`src/rtl/acc_burst_pkg.sv`:
```
// rtl/acc_burst_pkg.sv - shared types and default sizes for the burst-sum accumulator initiator
package acc_burst_pkg;

  localparam int NR_INPS_DEF = 4;
  localparam int DW_DEF      = 32;

  // Initiator sequencing: collect a frame, replay it, wait for the sum, hand it off
  typedef enum logic [1:0] {
    ST_FILL = 2'd0,
    ST_SEND = 2'd1,
    ST_WAIT = 2'd2,
    ST_HOLD = 2'd3
  } state_e;

  // Operation selector understood by the accumulator; the burst source always requests a sum
  typedef enum logic [1:0] {
    ALU_PASS = 2'd0,
    ALU_ADD  = 2'd1,
    ALU_SUB  = 2'd2,
    ALU_NOP  = 2'd3
  } alu_op_e;

endpackage

```
`src/rtl/frame_buf.sv`:
```
// rtl/frame_buf.sv - NR_INPS x DW frame register file, one write port, combinational read
module frame_buf
  import acc_burst_pkg::*;
#(
  parameter int NR_INPS = NR_INPS_DEF,
  parameter int DW      = DW_DEF,
  parameter int AW      = $clog2(NR_INPS)
) (
  input  logic          clk,
  input  logic          we,
  input  logic [AW-1:0] waddr,
  input  logic [DW-1:0] wdata,
  input  logic [AW-1:0] raddr,
  output logic [DW-1:0] rdata
);

  // Rounded up to a power of two so every address value selects a real entry
  localparam int DEPTH = 1 << AW;

  logic [DW-1:0] mem_q [DEPTH];
  logic [DW-1:0] mem_d [DEPTH];

  // Next contents: unchanged except for the addressed entry on a write
  always_comb begin
    mem_d = mem_q;
    if (we) begin
      mem_d[waddr] = wdata;
    end
  end

  // Storage is not reset; a new frame always overwrites every entry before it is replayed
  always_ff @(posedge clk) begin
    mem_q <= mem_d;
  end

  assign rdata = mem_q[raddr];

endmodule

```
`src/rtl/acc_burst_source.sv`:
```
// rtl/acc_burst_source.sv - frame collector, dv-framed burst replay and sum capture; optional ACC_BURST_SOURCE_CHECK_EN adds chk_err
module acc_burst_source
  import acc_burst_pkg::*;
#(
  parameter int NR_INPS    = NR_INPS_DEF,
  parameter int DW         = DW_DEF,
  parameter int RESULT_LAT = NR_INPS + 1
) (
  input  logic          clk,
  input  logic          reset,
  input  logic          s_valid,
  output logic          s_ready,
  input  logic [DW-1:0] s_data,
  output logic          acc_dv,
  output logic [DW-1:0] acc_data,
  input  logic [DW-1:0] acc_result,
  output logic          m_valid,
  input  logic          m_ready,
  output logic [DW-1:0] m_data,
  output logic          busy
`ifdef ACC_BURST_SOURCE_CHECK_EN
  ,
  output logic          chk_err
`endif
);

  localparam int AW = $clog2(NR_INPS);
  // One counter serves as word index in FILL and as cycles-since-dv in SEND/WAIT
  localparam int CW = $clog2(RESULT_LAT + 1);

  localparam logic [CW-1:0] LAST_WORD = CW'(NR_INPS - 1);
  localparam logic [CW-1:0] CAPTURE   = CW'(RESULT_LAT);

  state_e        state_q, state_d;
  logic [CW-1:0] cnt_q, cnt_d;
  logic          acc_dv_q, acc_dv_d;
  logic [DW-1:0] acc_data_q, acc_data_d;
  logic          m_valid_q, m_valid_d;
  logic [DW-1:0] m_data_q, m_data_d;

  logic          buf_we;
  logic [AW-1:0] buf_waddr;
  logic [AW-1:0] buf_raddr;
  logic [DW-1:0] buf_rdata;

`ifdef ACC_BURST_SOURCE_CHECK_EN
  logic [DW-1:0] sum_q, sum_d;
  logic          chk_err_q, chk_err_d;
`endif

  assign buf_we    = (state_q == ST_FILL) && s_valid;
  assign buf_waddr = cnt_q[AW-1:0];
  // Registered outputs need the word for the next cycle: buf[0] on entry, buf[k+1] while sending
  assign buf_raddr = (state_q == ST_SEND) ? (cnt_q[AW-1:0] + AW'(1)) : '0;

  frame_buf #(
    .NR_INPS (NR_INPS),
    .DW      (DW),
    .AW      (AW)
  ) u_frame_buf (
    .clk   (clk),
    .we    (buf_we),
    .waddr (buf_waddr),
    .wdata (s_data),
    .raddr (buf_raddr),
    .rdata (buf_rdata)
  );

  // Next-state, counter and registered-output decode for the frame sequencer
  always_comb begin
    state_d    = state_q;
    cnt_d      = cnt_q;
    acc_dv_d   = 1'b0;
    acc_data_d = '0;
    m_valid_d  = m_valid_q;
    m_data_d   = m_data_q;
`ifdef ACC_BURST_SOURCE_CHECK_EN
    sum_d      = sum_q;
    chk_err_d  = chk_err_q;
`endif
    case (state_q)
      ST_FILL: begin
        if (s_valid) begin
          cnt_d = cnt_q + CW'(1);
`ifdef ACC_BURST_SOURCE_CHECK_EN
          sum_d = sum_q + s_data;
`endif
          if (cnt_q == LAST_WORD) begin
            state_d    = ST_SEND;
            cnt_d      = '0;
            acc_dv_d   = 1'b1;
            acc_data_d = buf_rdata;
          end
        end
      end
      ST_SEND: begin
        cnt_d = cnt_q + CW'(1);
        if (cnt_q == LAST_WORD) begin
          state_d = ST_WAIT;
        end else begin
          acc_data_d = buf_rdata;
        end
      end
      ST_WAIT: begin
        cnt_d = cnt_q + CW'(1);
        if (cnt_q == CAPTURE) begin
          state_d   = ST_HOLD;
          cnt_d     = '0;
          m_valid_d = 1'b1;
          m_data_d  = acc_result;
`ifdef ACC_BURST_SOURCE_CHECK_EN
          chk_err_d = (acc_result != sum_q);
`endif
        end
      end
      ST_HOLD: begin
        if (m_ready) begin
          state_d   = ST_FILL;
          cnt_d     = '0;
          m_valid_d = 1'b0;
`ifdef ACC_BURST_SOURCE_CHECK_EN
          sum_d     = '0;
          chk_err_d = 1'b0;
`endif
        end
      end
      default: begin
        state_d   = ST_FILL;
        cnt_d     = '0;
        m_valid_d = 1'b0;
      end
    endcase
  end

  // State and output registers; reset abandons any frame in flight without telling the accumulator
  always_ff @(posedge clk) begin
    if (reset) begin
      state_q    <= ST_FILL;
      cnt_q      <= '0;
      acc_dv_q   <= 1'b0;
      acc_data_q <= '0;
      m_valid_q  <= 1'b0;
      m_data_q   <= '0;
`ifdef ACC_BURST_SOURCE_CHECK_EN
      sum_q      <= '0;
      chk_err_q  <= 1'b0;
`endif
    end else begin
      state_q    <= state_d;
      cnt_q      <= cnt_d;
      acc_dv_q   <= acc_dv_d;
      acc_data_q <= acc_data_d;
      m_valid_q  <= m_valid_d;
      m_data_q   <= m_data_d;
`ifdef ACC_BURST_SOURCE_CHECK_EN
      sum_q      <= sum_d;
      chk_err_q  <= chk_err_d;
`endif
    end
  end

  assign s_ready  = (state_q == ST_FILL);
  assign busy     = (state_q != ST_FILL);
  assign acc_dv   = acc_dv_q;
  assign acc_data = acc_data_q;
  assign m_valid  = m_valid_q;
  assign m_data   = m_data_q;
`ifdef ACC_BURST_SOURCE_CHECK_EN
  assign chk_err  = chk_err_q;
`endif

endmodule
```
`config.mk`:
```
export PLATFORM = asap7
export DESIGN_NAME = acc_burst_source
export DESIGN_NICKNAME = d
export VERILOG_FILES = /design/src/rtl/acc_burst_pkg.sv /design/src/rtl/frame_buf.sv /design/src/rtl/acc_burst_source.sv
export SDC_FILE = /design/constraint.sdc
export NUM_CORES = 1
export LEC_CHECK = 0
export ABC_AREA = 0
export BUFFER_PORTS_ARGS = -buffer_cell BUFx2_ASAP7_75t_R
export CAP_MARGIN = 25
export CORE_AREA = 1 1 22.2 22.4
export CORNER = TC
export CTS_CLUSTER_DIAMETER = 5
export DETAILED_ROUTE_END_ITERATION = 12
export DIE_AREA = 0 0 23.2 23.4
export GPL_TIMING_DRIVEN = 0
export MAX_ROUTING_LAYER = M5
export PLACE_DENSITY = 0.44
export SLEW_MARGIN = 30
export SYNTH_ARGS = -nofsm -noshare
export SYNTH_HDL_FRONTEND = slang
export SYNTH_HIERARCHICAL = 1
export SYNTH_MINIMUM_KEEP_SIZE = 0
export SYNTH_SLANG_ARGS = --single-unit
```
`constraint.sdc`:
```
# times in ps, capacitances in fF
create_clock -name clk -period 640 [get_ports clk]
set_input_delay 32 -clock clk [delete_from_list [all_inputs] [get_ports clk]]
set_output_delay 32 -clock clk [all_outputs]
set_load 2 [all_outputs]
```
# ---- Word-level counts from Yosys, hierarchy flattened
# Index checks and enable logic that the tools add are counted.
dict set report word_totals {
  in_bits 68
  ff_bits 199
  output_inout_bits 68
}
dict set report classes {
  n_reduce_logical 10
  eq_ne 10
  bitwise_logic 4
  order_cmp 3
  n_mux 26
  n_addsub 2
}
# op n
set op_table {}
lappend op_table {{32-bit two-way mux} 6}
lappend op_table {{128-bit bitwise mux} 1}
lappend op_table {{32-bit binary-select mux with 2-bit select} 1}
lappend op_table {{32-bit demux with 2-bit select} 1}
lappend op_table {{32-bit one-hot mux with 2 select lines} 1}
lappend op_table {{2-bit two-way mux} 6}
lappend op_table {{3-bit two-way mux} 4}
lappend op_table {{3-bit one-hot mux with 4 select lines} 1}
lappend op_table {{2-bit one-hot mux with 4 select lines} 1}
lappend op_table {{3-bit >= comparator (second input constant)} 2}
lappend op_table {{2-bit != test (second input constant)} 3}
lappend op_table {{2-bit inverter with 3-bit output} 2}
lappend op_table {{5-bit AND reduction} 1}
lappend op_table {{2-bit == test (second input constant)} 2}
lappend op_table {{2-bit by 1-bit != test with 1-bit output (second input constant)} 2}
lappend op_table {{2-bit AND reduction} 2}
lappend op_table {{2-bit nonzero test} 2}
lappend op_table {{3-bit by 1-bit adder with 3-bit output (second input constant)} 1}
lappend op_table {{3-bit by 2-bit == test with 1-bit output (second input constant)} 1}
lappend op_table {{3-bit == test (second input constant)} 1}
lappend op_table {{3-bit by 1-bit less-than comparator with 1-bit output (second input constant)} 1}
lappend op_table {{1-bit two-way mux} 3}
lappend op_table {{3-bit AND reduction} 1}
lappend op_table {{3-bit OR reduction} 1}
lappend op_table {{other kinds (6)} 8}

# ---- Logic depth before layout (Yosys ltp)
# Gate-level depths: netlist (run 1).
dict set report depth {
  ltp_word 9
  mapped_depth 9
  depth_no_buf 6
}

# ---- By module
# The synthesis (run 1) kept the hierarchy.
# module seq_area_each_um2 cells_per_inst area_each_um2 instances
set modules_own_cells {}
lappend modules_own_cells {frame_buf 37.325 713 88.617 1}
lappend modules_own_cells {acc_burst_source 20.704 299 39.351 1}

# ---- Worst setup path after synthesis (run 1)
# OpenSTA, ideal clock, no wires.
dict set report synth_timing {
  path_type {register to register}
  startpoint {reg state_q[1]}
  endpoint {reg acc_data_q[0] (netlist: acc_data[0])}
  arrival_time_ps 274.3
  stages_incl_launch_ff 9
  path_slack_ps 360.4
  n_path_buf 3
  setup_ps 5.3
  cell_sequence {DFFHQNx1 > BUFx2 > AND3x1 > BUFx3 > BUFx6f > NAND2x1 > OA211x2 > AO21x1 > AND2x2}
}
dict set report synth_between {
  elab_chain_len 9
}
# item line_no
set synth_lines {}
lappend synth_lines {{start: declaration} acc_burst_source.sv:34} ;# state_e state_q, state_d;
lappend synth_lines {{start signal: assignment} acc_burst_source.sv:149} ;# state_q <= state_d;
lappend synth_lines {{2-bit by 1-bit == test with 1-bit output (*)} acc_burst_source.sv:54} ;# assign buf_raddr = (state_q == ST_SEND) ? (cnt_q[AW-1:0] + AW'(1)) : '0;
lappend synth_lines {{2-bit two-way mux (*)} acc_burst_source.sv:54}
lappend synth_lines {{named net buf_raddr[1]} acc_burst_source.sv:43} ;# logic [AW-1:0] buf_raddr;
lappend synth_lines {{2-bit inverter with 3-bit output (not written as such) (*)} frame_buf.sv:36} ;# assign rdata = mem_q[raddr];
lappend synth_lines {{32-bit binary-select mux with 2-bit select (*)} frame_buf.sv:36}
lappend synth_lines {{32-bit two-way mux (not written as such) (*) (2 in series)} frame_buf.sv:36}
lappend synth_lines {{named net buf_rdata[0]} acc_burst_source.sv:44} ;# logic [DW-1:0] buf_rdata;
lappend synth_lines {{32-bit two-way mux} acc_burst_source.sv:88} ;# if (cnt_q == LAST_WORD) begin
lappend synth_lines {{32-bit two-way mux} acc_burst_source.sv:83} ;# if (s_valid) begin
lappend synth_lines {{32-bit one-hot mux with 2 select lines (*)} acc_burst_source.sv:81} ;# case (state_q)
lappend synth_lines {{end signal: assignment} acc_burst_source.sv:152} ;# acc_data_q <= acc_data_d;
lappend synth_lines {{end: declaration} acc_burst_source.sv:37} ;# logic [DW-1:0] acc_data_q, acc_data_d;
# Mark *: on every way through the listed nets, which the timed path passes. The rest lies on a longest branch. The select of a mux whose other input is x is not followed.
# A chain may end at the register's enable or synchronous reset.

# ---- Final worst setup path (run 1)
dict set report layout_timing {
  startpoint {reg state_q[1]}
  endpoint {reg u_frame_buf/mem_q[19] (netlist bit)}
}
dict set report layout_between {
  elab_chain_len 2
}
# item line_no
set layout_lines {}
lappend layout_lines {{2-bit logical NOT} acc_burst_source.sv:51} ;# assign buf_we = (state_q == ST_FILL) && s_valid;
lappend layout_lines {{1-bit logical AND} acc_burst_source.sv:51}
lappend layout_lines {{named net buf_we} acc_burst_source.sv:41} ;# logic buf_we;
lappend layout_lines {{end signal: assignment} frame_buf.sv:33} ;# mem_q <= mem_d;
lappend layout_lines {{end: declaration} frame_buf.sv:20} ;# logic [DW-1:0] mem_q [DEPTH];
# The timed path passes the listed nets, and every way through them passes these cells.

==> results of run 1 <==
cells in the mapped netlist, types with 2 or more instances:
library cell	count
INVx1	172
AND4x1	35
BUFx12f	6
OA211x2	66
AOI21x1	3
NOR2x1	34
AO21x1	80
XOR2x2	2
BUFx3	22
NAND2x1	97
AND2x2	34
OA21x2	104
OR4x1	33
INVx2	2
AND3x1	7
OR3x1	34
BUFx2	44
AO21x2	20
BUFx6f	10
DFFHQNx1	199
metal layers:
metal / up-vias / routed length (um) / GRT usage (%)
M1: 4051 / - / -
M2: 5263 / 1593 / 18.50
M3: 368 / 1614 / 14.83
M4: 84 / 200 / 3.047
M5: 0 / 91 / 2.126
M6: 0 / 0 / -
M7: - / 0 / -
final cells by class:
type	count	area (um^2)
fillers	2289	282.9
flip-flops and latches	199	58.03
multi-input cells	556	54.06
repair buffers	349	25.44
plain buffers	82	8.165
inverters	175	7.713
well taps	156	4.549
clock buffers	26	4.505
clock inverters	4	0.3937
state kept, by name, summed over array words and instances (netlist names):
| name | count |
|---|---|
| acc_dv | 1 |
| state_q | 2 |
| u_frame_buf/mem_q | 128 |
| m_valid | 1 |
| m_data | 32 |
| cnt_q | 3 |
| acc_data | 32 |
power breakdown:
part           leakage (nW)  internal (W)  switching, W  total [W]
Sequential             44.8      0.000509     0.0000463   0.000555
Combinational           108      0.000143     0.0000974   0.000240
Clock                  6.95      0.000143      0.000135   0.000279
timing repair:
item / CTS / global route
setup buffers: 0 / 0
hold buffers: 186 / 28
hold endpoints to repair: 166 / 54
final timing paths:
path	start	end
setup / recovery	state_q[1]$_SDFFE_PP0P_	u_frame_buf/mem_q[19]$_DFFE_PP_
hold / removal	reset	m_valid$_SDFFE_PP0P_
setup reg to reg	state_q[1]$_SDFFE_PP0P_	u_frame_buf/mem_q[19]$_DFFE_PP_
hold reg to reg	u_frame_buf/mem_q[86]$_DFFE_PP_	u_frame_buf/mem_q[86]$_DFFE_PP_
worst max-delay path: stages (launching register included):
cell	delay, ps
DFFHQNx1	74
BUFx2	43
AND3x1	38
BUFx6f	26
AND3x4	30
BUFx12f	21
BUFx3	31
AO21x2	27
BUFx2	17
logic make-up after synthesis:
kind of cell / Yosys count
AND/OR/NAND/NOR: 279
AO/OA/AOI/OAI: 275
buffers and inverters: 257
flip-flops: 199
XOR/XNOR: 2
through the flow:
step           cell area [um^2]  total power [W]  cells  hold slack (ps)  util, %
2_1_floorplan             128.0        0.0007453   1012            26.71        -
3_3_place_gp              142.4        0.0007780   1303            45.79    31.93
3_5_place_dp              142.4        0.0007780   1303            45.81    31.93
4_1_cts                   160.8         0.001079   1519          0.03368    36.07
5_1_grt                   162.9         0.001109   1547            5.435    36.53
6_report                  162.9         0.001075   1547            13.77    36.53
==> flow_summary.ini, run 1 <==
[run_status]
outcome = finished, final reports clean

[grt]
grt_max_degree = 17
grt_pass1_vias = 9208
overflow = 0
grt.total_usage_pct = 10.22
grt_pass1_wl_um = 5184

[setup_path]
worstPathRequired_ps = 716
cp.arrival_ps = 410
reg2regPathDepth = 8
crit_fanout = 10
crit_path_end_kind = flop
critPathLaunchType = flop
r2r_slack_ps = 306
critPathKind = reg2reg

[finish]
num_antenna_cells = 0
area_growth_pct = 27.26
mostFrequentLayoutCell = BUFx2
fin_nets = 1448
final_cell_mix = BUFx2 (395), DFFHQNx1 (199), INVx1 (172), OA21x2 (104), NAND2x1 (97)
drive_above_1_share_pct = 49.89

[yosys]
synth_area_um2 = 128.0
synth_ff_type = DFFHQNx1
synth_area_leader_cell = DFFHQNx1
synth-compound-area-share_pct = 21.92
synth-simple-area-share_pct = 20.08
syn_inst = 1012
synthDistinctLibCells = 28
synth_area_leaders = DFFHQNx1 (45%), OA21x2 (8.3%), NAND2x1 (6.6%)
synth-xor-area-share_pct = 0.2507
ys_seq_area_share_pct = 45.35
synth_nets = 1080
synth_seq_cells = 199
synth_top_area_share_pct = 45.35
synthArstFlopShare_pct = 0
synthAdderAreaFrac_pct = 0
synth_comb_area_leader = compound AO/OA/AOI/OAI gates
synth_area_per_cell_um2 = 0.1265
yosys_warnings = 33

[timing]
slew_violations = 0
slew-limit-headroom_pct = 76.62
fin_crit_sh_pct = 52.17
skew_ps = 11.52
hold_viol = 0
layout_setup_ws_ps = 306.1
tns_ps = 0
finalSetupViolCount = 0
period_needed_ps = 333.9
fmax_mhz = 2995
rsz0062_at_grt = false
worst_pin_slew_ps = 74.81

[clock_network]
clkLatencyLatePin_ps = 96
clock_path_buffers = 2
ctsHtreeMaxLevel = 4
cts_tree = built
cts.sinks = 199
clockRootBuffer = BUFx4
path_clk_slew_ps = 18
numCtsBuffers = 17
cts.repair.resized = 0

[hold_path]
hold_depth = 6
hp-class = in2reg

[place]
post-place-ws_ps = 317.2
port_buffers = 135
hpwl_um = 2312
place.gp.congestion = 0.5937

[floorplanning]
die_h_um = 23.40
pin_count = 136
core_um2 = 445.8
initial_core_util_pct = 28.71
fp.dieW_um = 23.20
dieArea_um2 = 542.9
rows = 78

[routing]
routed_wl_um = 3500
first_pass_iters = 4
ant_nets = 0
drtIter0Drc = 182
vias_per_cell = 6.313
wl_per_cell_um = 2.262
drc = 0
vias = 9766

[pwr]
power_density_nw_per_um2 = 6598
ir_drop_mv = 2.711
power.leakage_nw = 159.8

[flow_run]
max_cap_violations = 0
Power figures use the tool's default switching activity.
==> run 2: changes to the inputs <==
--- a/config.mk
+++ b/config.mk
@@ -15,7 +15,7 @@
 export DIE_AREA = 0 0 23.2 23.4
 export GPL_TIMING_DRIVEN = 0
 export MAX_ROUTING_LAYER = M5
-export PLACE_DENSITY = 0.44
+export PLACE_DENSITY = 0.46
 export SLEW_MARGIN = 30
 export SYNTH_ARGS = -nofsm -noshare
 export SYNTH_HDL_FRONTEND = slang
==> constraint.sdc (replaced) <==
# times in ps, capacitances in fF
create_clock -name clk -period 290 [get_ports clk]
set_input_delay 14.5 -clock clk [delete_from_list [all_inputs] [get_ports clk]]
set_output_delay 14.5 -clock clk [all_outputs]
set_load 2 [all_outputs]
==> run 2 against run 1 <==
Compared with the run above:
- non-clock buffer count up 58
- clock-buffer cell count down 4
- largest power group unchanged
- hold slack worse by 1.9 ps
- setup slack worse by 300 ps
- design area up 4.9%
- critical endpoint is now u_frame_buf/mem_q[22]$_DFFE_PP_
- wire length down 1.5%
- via count up 4.2%
- largest cell class unchanged
==> flow_summary.ini, run 2 (synthesized netlist as in run 1, its figures left out) <==
[finish]
final_cell_mix = BUFx2 (439), DFFHQNx1 (199), INVx1 (172), OA21x2 (104), NAND2x1 (96)
stdcell_area_um2 = 170.8
drive_above_1_share_pct = 52.24
num_antenna_cells = 0
mostFrequentLayoutCell = BUFx2
fin_nets = 1506
regMostFlops = u_frame_buf/mem_q
area_growth_pct = 33.50
largest_reg_flops = 128

[timing]
finalSetupViolCount = 0
period_needed_ps = 288.6
fmax_mhz = 3465
skew_ps = 6.181
slew-limit-headroom_pct = 78.57
hold_viol = 0
fin_crit_sh_pct = 99.52
worst_pin_slew_ps = 68.56
slew_violations = 0
holdWs_ps = 11.87
rsz0062_at_grt = true

[pwr]
ir_drop_mv = 5.393
power.leakage_nw = 170.9
power_density_nw_per_um2 = 14630
finalPower_w = 0.002500

[clock_network]
clockRootBuffer = BUFx4
numCtsBuffers = 17
ctsHtreeMaxLevel = 4
clock_path_buffers = 2
path_clk_slew_ps = 19
clkLatencyLatePin_ps = 92
cts_tree = built
cts.sinks = 199

[hold_path]
hp-class = in2reg
hold_depth = 7
hold_start = reset
hold_end = m_valid$_SDFFE_PP0P_

[routing]
drt-m2-wl_um = 1509
ant_nets = 0
wl_m4_um = 251
vias = 10180
routed_wl_um = 3447
drtIter0Drc = 140
first_pass_iters = 4
dr_wl_m3_um = 1589
wl_per_cell_um = 2.145
drc = 0
vias_per_cell = 6.335

[grt]
grt.total_usage_pct = 10.07
grt_max_degree = 19
overflow = 0
grt_pass1_wl_um = 5188
grt_pass1_vias = 9703

[place]
placedInstanceArea_um2 = 142.4
place.gp.congestion = 0.5973
port_buffers = 135
hpwl_um = 2269

[setup_path]
crit_path_end_kind = flop
worstPathRequired_ps = 367
reg2regPathDepth = 7
cpPeakStageDelay_ps = 59
critPathKind = reg2reg
crit_cells = 7
crit_fanout = 10
critPathTopFamily = buffers and inverters
r2r_slack_ps = 1
worst-path-buf-inv = 4
reg2reg_to = u_frame_buf/mem_q[22]$_DFFE_PP_
cp.arrival_ps = 365
cpMaxStageDelayCell = DFFHQNx1
cp_cell_sequence = BUFx3 -> AND3x1 -> BUFx6f -> AND3x4 -> BUFx12f -> BUFx3 -> AO21x2
crit_top_cell = BUFx3
critPathLaunchType = flop
r2r-start = state_q[0]$_SDFFE_PP0P_

[floorplanning]
pin_count = 136
rows = 78
core_um2 = 445.8
fp.dieW_um = 23.20
dieArea_um2 = 542.9
die_h_um = 23.40
initial_core_util_pct = 28.71

[flow_run]
max_cap_violations = 0

[run_status]
outcome = finished, final reports clean
[run 2: changes by cell type in the layout (fill, tap and decap cells not counted), sizes merged]
cell / change
CKINVDC: +4
BUF: +54
INV: +2
[run 2: what timing repair did]
action / CTS / global route
hold buffers: 260 / 8
gates resized for setup: 27 / 8
pin swaps: 0 / 0
endpoints found under the hold margin: 167 / 7
cloned: 1 / 0
setup buffers: 2 / 1
endpoints found under the setup margin: 154 / 70
[run 2: where the power goes]
group          internal (W)  switching [W]  total [W]
registers           0.00112       0.000102    0.00122
logic              0.000311       0.000212   0.000524
clock network      0.000415       0.000337   0.000752
[run 2: worst min-delay path, cell delays in order]
cell	delay [ps]
BUFx2	13
BUFx2	16
BUFx2	16
BUFx2	16
BUFx2	17
AOI21x1	7
BUFx2	17
[run 2: worst max path at each step]
stage / from / endpoint / slack, ps
after floorplan: state_q[1]$_SDFFE_PP0P_ / acc_data[0]$_SDFF_PP0_ / 10
after global placement: state_q[1]$_SDFFE_PP0P_ / acc_data[16]$_SDFF_PP0_ / -30
after global routing: state_q[0]$_SDFFE_PP0P_ / u_frame_buf/mem_q[31]$_DFFE_PP_ / -5
after CTS: cnt_q[0]$_SDFFE_PP0P_ / acc_data[11]$_SDFF_PP0_ / -2
after detailed placement: state_q[1]$_SDFFE_PP0P_ / acc_data[16]$_SDFF_PP0_ / -30
final: state_q[0]$_SDFFE_PP0P_ / u_frame_buf/mem_q[22]$_DFFE_PP_ / 1
[run 2: layer usage]
layer	track usage, %	part of all wire [%]
M4	3.241	7.3
M6	-	0
M5	2.097	2.8
M7	-	0
M2	17.80	44
M3	14.79	46
[run 2: metrics by stage]
stage,util (%),setup TNS (ps),setup WS [ps],std cells
after floorplan,-,0,10.37,1012
after global placement,31.93,-2728,-30.41,1303
after detailed placement,31.93,-2693,-29.55,1303
after CTS,38.09,-7.578,-1.904,1598
after global routing,38.32,-89.27,-5.006,1607
final,38.32,0,1.395,1607
[run 2: layout make-up]
type                    count  area, um^2
fillers                  2200       275.0
clock inverters            10       1.881
clock buffers              22       5.322
repair buffers            407       29.85
plain buffers              82       9.185
flip-flops and latches    199       58.03
well taps                 156       4.549
multi-input cells         556       54.31
inverters                 175       7.713
==> run 3: changes to the inputs <==
--- a/config.mk
+++ b/config.mk
@@ -6,7 +6,7 @@
 export NUM_CORES = 1
 export LEC_CHECK = 0
 export ABC_AREA = 0
-export BUFFER_PORTS_ARGS = -buffer_cell BUFx2_ASAP7_75t_R
+export BUFFER_PORTS_ARGS = -buffer_cell BUFx3_ASAP7_75t_R
 export CAP_MARGIN = 25
 export CORE_AREA = 1 1 22.2 22.4
 export CORNER = TC
==> run 3 against run 2 <==
Compared with the run above:
- non-clock buffer count is 1 higher
- global-route usage rose by 0.077 points
- wire length is 0.84% higher
- utilization rose by 0.27 points
==> flow_summary.ini, run 3 (synthesized netlist as in run 1, its figures left out) <==
[run_status]
outcome = finished, final reports clean

[pwr]
power_density_nw_per_um2 = 14420
pwr-share-clk_pct = 29.5
finalPower_w = 0.002481
p_sw_w = 0.0006417
pwr-share-comb_pct = 21.2
p_sw_share_pct = 25.86
power.share.sequential_pct = 49.3
power.leakage_nw = 177.4
ir_drop_mv = 5.405
p_int_w = 0.001839

[timing]
hold_viol = 0
holdWs_ps = 8.424
skew_ps = 5.786
slew_violations = 0
slew-limit-headroom_pct = 78.18
fmax_mhz = 3459
finalSetupViolCount = 0
period_needed_ps = 289.1
worst_pin_slew_ps = 69.84
fin_crit_sh_pct = 99.69
rsz0062_at_grt = true

[finish]
area_growth_pct = 34.44
seqCellArea_um2 = 58.03
fillers = 2201
mostFrequentLayoutCell = BUFx2
final_util_pct = 38.59
fin_nets = 1507
drive_above_1_share_pct = 52.20
final_cells = 1608
regMostFlops = u_frame_buf/mem_q
multiInputGateArea_um2 = 54.35
num_antenna_cells = 0
stdcell_area_um2 = 172.0
final_cell_mix = BUFx2 (305), DFFHQNx1 (199), INVx1 (172), BUFx3 (155), OA21x2 (104)
largest_reg_flops = 128

[place]
port_buffers = 135
place_inst = 1303
hpwl_um = 2269
place.gp.congestion = 0.5958
placedInstanceArea_um2 = 144.3

[routing]
drc = 0
drtIter0Drc = 176
ant_nets = 0
routed_wl_um = 3476
vias_per_cell = 6.379
wl_per_cell_um = 2.162
vias = 10260
first_pass_iters = 4

[setup_path]
worstSetupStartpoint = state_q[0]$_SDFFE_PP0P_
reg2reg_to = u_frame_buf/mem_q[22]$_DFFE_PP_
reg2regPathDepth = 7
worstPathRequired_ps = 368
crit_fanout = 10
cp.arrival_ps = 367
r2r_slack_ps = 0.9
critPathLaunchType = flop
crit_path_end_kind = flop
r2r-start = state_q[0]$_SDFFE_PP0P_
critPathKind = reg2reg
endpoint = u_frame_buf/mem_q[22]$_DFFE_PP_

[clock_network]
clock_path_buffers = 2
clockRootBuffer = BUFx4
cts_tree = built
path_clk_slew_ps = 19
numCtsBuffers = 17
ctsHtreeMaxLevel = 4
clkLatencyLatePin_ps = 91
cts.sinks = 199

[floorplanning]
rows = 78
initial_core_util_pct = 28.71
fp.dieW_um = 23.20
pin_count = 136
dieArea_um2 = 542.9
die_h_um = 23.40
core_um2 = 445.8

[hold_path]
hold_start = s_valid
hp-class = in2reg

[grt]
grt_pass1_vias = 9627
overflow = 0
grt_pass1_wl_um = 5225
grt.total_usage_pct = 10.14
grt_max_degree = 18

[flow_run]
max_cap_violations = 0
==> run 3: cell types whose count changed in the layout (fill, tap and decap cells not counted), sizes merged <==
cell	previous run	this run
CKINVDC	4	1
BUF	511	514
INV	181	182
==> run 3: critical path, stage by stage, from the launching register on <==
cell and delay (ps):
DFFHQNx1 59, BUFx3 33, AND3x1 36, BUFx6f 26, AND3x4 30, BUFx12f 21, BUFx3 33, AO21x2 28
==> run 3: worst min path at each step <==
stage | endpoint | slack, ps | cells after the start
global placement | m_valid$_SDFFE_PP0P_ | 26 | 2
detailed placement | m_valid$_SDFFE_PP0P_ | 26 | 2
finish | cnt_q[0]$_SDFFE_PP0P_ | 8 | 5
floorplan | m_valid$_SDFFE_PP0P_ | 9 | 1
CTS | cnt_q[0]$_SDFFE_PP0P_ | 0.1 | 5
global route | cnt_q[0]$_SDFFE_PP0P_ | 0.06 | 5
==> run 3: power by group through the flow <==
stage	Clock [W]	Combinational, W	Sequential [W]
final	0.000731	0.000527	0.00122
after global routing	0.000766	0.000553	0.00123
after CTS	0.000741	0.000524	0.00123
after detailed placement	0	0.000465	0.00126
after global placement	0	0.000465	0.00126
after floorplan	0	0.000396	0.00125
==> run 3: layer usage <==
| metal | wire length (um) | share of wire [%] | up-vias | track usage [%] |
|---|---|---|---|---|
| M7 | 0 | 0 | - | - |
| M1 | - | - | 4171 | - |
| M3 | 1594 | 46 | 475 | 14.69 |
| M2 | 1522 | 44 | 5519 | 18.22 |
| M4 | 261 | 7.5 | 93 | 3.055 |
| M6 | 0 | 0 | 0 | - |
| M5 | 97 | 2.8 | 0 | 2.301 |
==> run 3: timing repair <==
action / CTS / global route
gates resized for setup: 28 / 9
hold buffers: 269 / 0
hold endpoints to repair: 167 / 0
pin swaps: 0 / 1
setup buffers: 3 / 0
cloned: 1 / 0
setup endpoints to repair: 154 / 143
==> run 3: through the flow <==
stage | TNS [ps] | setup WS, ps
4_1_cts | 0 | 0.09895
3_5_place_dp | -2508 | -28.73
6_report | 0 | 0.9035
2_1_floorplan | 0 | 10.37
5_1_grt | -248.7 | -8.093
3_3_place_gp | -2580 | -30.27
==> run 3: final cells by class <==
type	instances	area share, %
clock buffers	24	3.093
clock inverters	8	0.5847
multi-input cells	556	31.59
plain buffers	82	5.407
repair buffers	408	18.47
flip-flops and latches	199	33.73
inverters	175	4.483
well taps	156	2.644
